===== src/rtl/tea_pkg.sv =====
// Shared TEA definitions: constants, FSM states, block/key packing and the round mixing function.
package tea_pkg;

  localparam int unsigned WORD_W  = 32;
  localparam int unsigned BLOCK_W = 64;
  localparam int unsigned KEY_W   = 128;

  localparam logic [WORD_W-1:0] TEA_DELTA = 32'h9E3779B9;

  typedef enum logic [1:0] {
    IDLE = 2'd0,
    RUN  = 2'd1,
    DONE = 2'd2
  } tea_state_e;

  typedef struct packed {
    logic [WORD_W-1:0] v0;
    logic [WORD_W-1:0] v1;
  } tea_block_t;

  typedef struct packed {
    logic [WORD_W-1:0] k0;
    logic [WORD_W-1:0] k1;
    logic [WORD_W-1:0] k2;
    logic [WORD_W-1:0] k3;
  } tea_key_t;

  // F(v) = ((v<<4)+ka) ^ (v+sum) ^ ((v>>5)+kb), logical shifts, mod 2^32
  function automatic logic [WORD_W-1:0] tea_f(input logic [WORD_W-1:0] v,
                                              input logic [WORD_W-1:0] ka,
                                              input logic [WORD_W-1:0] kb,
                                              input logic [WORD_W-1:0] sum);
    return ((v << 4) + ka) ^ (v + sum) ^ ((v >> 5) + kb);
  endfunction

endpackage


===== src/rtl/tea_round_step.sv =====
// One combinational TEA round (encrypt or decrypt), chained RPC times by the engine.
module tea_round_step
  import tea_pkg::*;
#(
  parameter logic [WORD_W-1:0] DELTA = TEA_DELTA
) (
  input  logic [BLOCK_W-1:0] v_in,
  input  logic [WORD_W-1:0]  sum_in,
  input  logic [KEY_W-1:0]   key,
  input  logic               mode,
  output logic [BLOCK_W-1:0] v_out,
  output logic [WORD_W-1:0]  sum_out
);

  tea_block_t        b_in;
  tea_block_t        b_out;
  tea_key_t          k;
  logic [WORD_W-1:0] sum_enc;

  // Encrypt advances sum first; decrypt uses the current sum and retreats it afterwards
  always_comb begin
    b_in    = tea_block_t'(v_in);
    k       = tea_key_t'(key);
    sum_enc = sum_in + DELTA;
    b_out   = b_in;
    sum_out = sum_in;
    if (!mode) begin
      b_out.v0 = b_in.v0 + tea_f(b_in.v1, k.k0, k.k1, sum_enc);
      b_out.v1 = b_in.v1 + tea_f(b_out.v0, k.k2, k.k3, sum_enc);
      sum_out  = sum_enc;
    end else begin
      b_out.v1 = b_in.v1 - tea_f(b_in.v0, k.k2, k.k3, sum_in);
      b_out.v0 = b_in.v0 - tea_f(b_out.v1, k.k0, k.k1, sum_in);
      sum_out  = sum_in - DELTA;
    end
    v_out = b_out;
  end

endmodule


===== src/rtl/tea_cipher_engine.sv =====
// Iterative TEA engine: valid/ready request in, ROUNDS/RPC clocks of RPC unrolled rounds, held result out.
module tea_cipher_engine
  import tea_pkg::*;
#(
  parameter int unsigned       ROUNDS = 32,
  parameter int unsigned       RPC    = 1,
  parameter logic [WORD_W-1:0] DELTA  = TEA_DELTA
) (
  input  logic               clk,
  input  logic               rst,
  input  logic               in_valid,
  output logic               in_ready,
  input  logic               mode,
  input  logic [BLOCK_W-1:0] idata,
  input  logic [KEY_W-1:0]   key,
  output logic               out_valid,
  input  logic               out_ready,
  output logic [BLOCK_W-1:0] odata,
  output logic               busy
);

  localparam int unsigned N  = (RPC == 0) ? 1 : ROUNDS / RPC;
  localparam int unsigned CW = $clog2(N) + 1;
  localparam logic [WORD_W-1:0] SUM_DEC = DELTA * WORD_W'(ROUNDS);

  if (RPC == 0) begin : g_bad_rpc
    $error("tea_cipher_engine: RPC must be nonzero");
  end else if ((ROUNDS % RPC) != 0) begin : g_bad_div
    $error("tea_cipher_engine: ROUNDS must be divisible by RPC");
  end

  tea_state_e        state_q, state_d;
  logic              accept_c;
  logic              last_c;
  logic [CW-1:0]     cnt_q;
  logic [BLOCK_W-1:0] v_q;
  logic [KEY_W-1:0]  key_q;
  logic              mode_q;
  logic [WORD_W-1:0] sum_q;

  logic [BLOCK_W-1:0] v_chain   [RPC+1];
  logic [WORD_W-1:0]  sum_chain [RPC+1];

  assign v_chain[0]   = v_q;
  assign sum_chain[0] = sum_q;

  for (genvar i = 0; i < RPC; i++) begin : g_round
    tea_round_step #(.DELTA(DELTA)) u_step (
      .v_in    (v_chain[i]),
      .sum_in  (sum_chain[i]),
      .key     (key_q),
      .mode    (mode_q),
      .v_out   (v_chain[i+1]),
      .sum_out (sum_chain[i+1])
    );
  end

  always_ff @(posedge clk) begin
    if (rst) state_q <= IDLE;
    else     state_q <= state_d;
  end

  // Next state; in_ready lets a new block in during the output handshake
  always_comb begin
    state_d  = state_q;
    in_ready = (state_q == IDLE) || ((state_q == DONE) && out_ready);
    accept_c = in_valid && in_ready;
    last_c   = (cnt_q == CW'(N - 1));
    case (state_q)
      IDLE:    if (accept_c) state_d = RUN;
      RUN:     if (last_c)   state_d = DONE;
      DONE:    if (out_ready) state_d = accept_c ? RUN : IDLE;
      default: state_d = IDLE;
    endcase
  end

  always_ff @(posedge clk) begin
    if (rst) begin
      out_valid <= 1'b0;
      busy      <= 1'b0;
      odata     <= '0;
      cnt_q     <= '0;
      v_q       <= '0;
      key_q     <= '0;
      mode_q    <= 1'b0;
      sum_q     <= '0;
    end else begin
      out_valid <= (state_d == DONE);
      busy      <= (state_d != IDLE);
      if (accept_c) begin
        v_q    <= idata;
        key_q  <= key;
        mode_q <= mode;
        sum_q  <= mode ? SUM_DEC : '0;
        cnt_q  <= '0;
      end else if (state_q == RUN) begin
        v_q   <= v_chain[RPC];
        sum_q <= sum_chain[RPC];
        cnt_q <= cnt_q + CW'(1);
        if (last_c) odata <= v_chain[RPC];
      end
    end
  end

endmodule

===== config.mk =====
export PLATFORM = asap7
export DESIGN_NAME = tea_cipher_engine
export DESIGN_NICKNAME = d
export VERILOG_FILES = /design/src/rtl/tea_pkg.sv /design/src/rtl/tea_round_step.sv /design/src/rtl/tea_cipher_engine.sv
export SDC_FILE = /design/constraint.sdc
export NUM_CORES = 2
export LEC_CHECK = 0
export BUFFER_PORTS_ARGS = -buffer_cell BUFx2_ASAP7_75t_R
export CORE_ASPECT_RATIO = 1.2
export CORE_MARGIN = 1
export CORE_UTILIZATION = 60
export CORNER = BC
export CTS_CLUSTER_DIAMETER = 40
export CTS_CLUSTER_SIZE = 24
export DETAILED_ROUTE_END_ITERATION = 10
export PLACE_DENSITY = 0.8
export RECOVER_POWER = 100
export SETUP_SLACK_MARGIN = 40.0
export SYNTH_ARGS = -nofsm -noshare
export SYNTH_HDL_FRONTEND = slang
export SYNTH_SLANG_ARGS = --single-unit

===== constraint.sdc =====
# times in ps, capacitances in fF
create_clock -name clk -period 1220 [get_ports clk]
set_input_delay 244 -clock clk [delete_from_list [all_inputs] [get_ports clk]]
set_output_delay 244 -clock clk [all_outputs]
set_load 2 [all_outputs]

==> key figures <==
Critical path
  • CP Data Required Time: 1281 ps
  • R2R cell count: 45
  • Reg2reg setup slack: 59 ps
  • Critical path class: register to register
  • Startpoint types: register
  • Crit path capture type: register
  • FF-to-FF End: v_q[31]
  • Worst r2r src: v_q[7]
  • Arr. time, crit path: 1221 ps
  • Crit-path max FO: 15
  • Slowest-stage cell, CP: FAx1
  • CP most frequent cell: XNOR2x2
  • CP max stage delay: approximately 53 ps

Synthesis
  • Syn_nets: 5,960
  • Seq/Total Area, Yosys: 0.124
  • YS warnings: 1
  • Synth cell types: 55
  • Synth top area cells: XNOR2x2, DFFHQNx1, MAJx2
  • Synth cell count leaders: XNOR2x2, NAND2x1, MAJx2, BUFx2, AO21x1
  • Area fraction of the dominant cell type after synthesis: 0.192
  • Number of synthesized register bits: 298
  • Cells after Synth: 5,729
  • Post-Syn Area: 703 sq um
  • Dominant cell by count in the synthesized netlist: XNOR2x2
  • Async S/R FF share, synth: 0
  • Top cell type by total area after synthesis: XNOR2x2
  • Ys flop type: DFFHQNx1
  • Synth Area per Inst: 0.123 sq um

Die
  • Chip height: a little under 40 um
  • Die W: 33.3 um
  • Core ar.: ~1200 sq um
  • IO Pins: 264
  • Die area: roughly 1300 sq um
  • Starting density of the core: 0.605
  • Std cell rows: 138

Global route
  • Grt ovf: 0
  • First-pass GRT wire length: 28,800 um
  • Vias in the first global route: 47,413
  • Largest net degree at the start of global routing: 150
  • GRT Total Usage: 0.178

Route
  • Routed Antenna Nets: 0
  • Via count: between 50,000 and 60,000
  • WL M3: 11,100 um
  • Drt drc: 0
  • Total Wirelength: 20,500 um
  • M4 routed WL: 1960 um
  • WL M2: 5840 um
  • Initial drt markers: 1,144
  • Drt wl/cell: between 3 and 4 um
  • Vias per std cell: 9.16
  • Drt pass-1 iters: 5
  • Uppermost layer routed: M7

Clock tree
  • CTS tree: built
  • Max Buffers Root-to-Sink: 3
  • CTS resizes: 0
  • Total CTS buffers: 16
  • Clock transition at the registers of the reported paths: 19 ps
  • Sink Count: 298
  • Skew-Pair Late Insertion Delay: between 70 and 80 ps
  • Hold Buf Count CTS: 0
  • Buffer count from post-CTS setup fixing: 0
  • H-tree depth: 1
  • Clock root cell: BUFx8

STA
  • RSZ-0062 raised after global routing: false
  • Layout Skew: 13.0 ps
  • Max-slew violations: 100
  • Tcrit/Tclk final: 0.951
  • Final setup TNS: 0 ps
  • Max_slew headroom: -0.185
  • Final setup fails: 0
  • Final hold viol count: 0
  • Tmin final: 1161 ps
  • F_max: 0.862 GHz
  • Tightest Pin Transition: 379 ps
  • Setup WS post-layout: between 50 and 60 ps

Min path
  • Worst min path class: register to register
  • Hold Path End: odata[13]
  • Worst hold start: odata[13]
  • Hold Crit Depth: 2

Place
  • GPL Wtd Cong: 0.673
  • Post-DP HPWL: 16,500 um
  • Input/output buffers: 263
  • Place WS: 97.3 ps

Layout
  • Final net count: 5,863
  • Area Growth Syn to Fin: 0.848%
  • Antenna diodes: 0
  • Fraction of layout cells with a size suffix above 1: 0.554
  • # fillers: 6,225

Outcome
  • Run status: finished with violations
  • Violated checks: capacitance limit, slew limit

Flow run
  • Max Cap Viol: 1
-- cell usage in the layout, fill, tap and decap left out, types with 31 or more instances in the layout --
| master | synthesis | final |
|---|---|---|
| OA31x2 | 50 | 50 |
| AOI211x1 | 35 | 35 |
| AND2x2 | 301 | 301 |
| AO21x1 | 328 | 328 |
| AND3x1 | 158 | 158 |
| XNOR2x2 | 844 | 844 |
| AND4x1 | 87 | 87 |
| MAJx2 | 376 | 376 |
| OA22x2 | 31 | 31 |
| BUFx2 | 359 | 271 |
| OR4x1 | 89 | 89 |
| OAI21x1 | 100 | 100 |
| NAND2x1 | 387 | 385 |
| AOI21x1 | 82 | 82 |
| XOR2x2 | 243 | 243 |
| AO32x1 | 33 | 33 |
| NOR2x1 | 196 | 196 |
| INVx1 | 277 | 277 |
| BUFx3 | 29 | 31 |
| FAx1 | 34 | 34 |
| OR2x2 | 274 | 274 |
| OR3x1 | 178 | 178 |
| DFFHQNx1 | 298 | 297 |
| AO221x1 | 52 | 52 |
| OA211x2 | 282 | 282 |
| OA21x2 | 302 | 302 |
-- through the flow --
| stage | utilization | instance area [sq um] | hold WS [ps] | instances |
|---|---|---|---|---|
| 3_3_place_gp | 0.605 | 704 | 45.5 | 5958 |
| 4_1_cts | 0.610 | 709 | 45.9 | 5977 |
| 5_1_grt | 0.610 | 709 | 47.4 | 5979 |
| 3_5_place_dp | 0.605 | 704 | 45.2 | 5958 |
| 2_1_floorplan | - | 703 | 43.9 | 5729 |
| 6_report | 0.610 | 709 | 45.5 | 5979 |
-- sequential cells by signal (all words and copies together) (netlist names) --
register / cells
odata: 64
v_q: 64
key_q: 128
sum_q: 32
cnt_q: 6
state_q: 2
busy: 1
mode_q: 1
-- final cells by class --
| class | count | area, sq um | area share |
|---|---|---|---|
| multi-input combinational | 4731 | 571 | 0.805 |
| tap | 346 | 10.1 | 0.0142 |
| timing repair buffer | 306 | 23.3 | 0.0329 |
| clock inverter | 2 | 0.758 | 0.00107 |
| clock buffer | 17 | 4.77 | 0.00672 |
| sequential | 298 | 86.9 | 0.123 |
| inverter | 279 | 12.2 | 0.0172 |
-- cells by family (layout without fill, tap and decap cells) --
group / after synthesis / in the layout / synth area share
buffers and inverters: 700 / 604 / 0.0644
xor gates and xnor gates: 1117 / 1117 / 0.255
and+or+nand+nor: 1759 / 1759 / 0.230
AOI/OAI and AO/OA: 1445 / 1445 / 0.247
adders and majority gates: 410 / 410 / 0.0800
DFF: 298 / 298 / 0.124
-- worst max-delay path, delay by kind of cell, from the launching register on --
kind,cells,cell delay [ps]
AO/OA/AOI/OAI,14,275
XOR/XNOR,11,290
adder cells (fa/ha/maj),12,344
buffers and inverters,4,83
flip-flops,1,45
AND/OR/NAND/NOR,4,97
-- worst max-delay path by stage --
stage | end | startpoint | cells after the start | slack (ps)
final | v_q[31] | v_q[7] | 45 | 59
after CTS | v_q[31] | v_q[7] | 45 | 80
after global routing | v_q[31] | v_q[7] | 45 | 32
after detailed placement | v_q[27] | v_q[7] | 45 | 97
after global placement | odata[62] | v_q[37] | 44 | 107
after floorplan | odata[62] | sum_q[0] | 46 | 136
-- routing by layer --
layer | track usage | vias to the layer above
M7 | 0 | -
M3 | 0.415 | 4087
M4 | 0.0244 | 639
M2 | 0.333 | 30419
M6 | 0 | 2
M1 | - | 19623
M5 | 0.0853 | 8
Power is left out: the tool's default activity adds up to more than one toggle a clock period on the data nets, which glitch-free logic cannot reach.
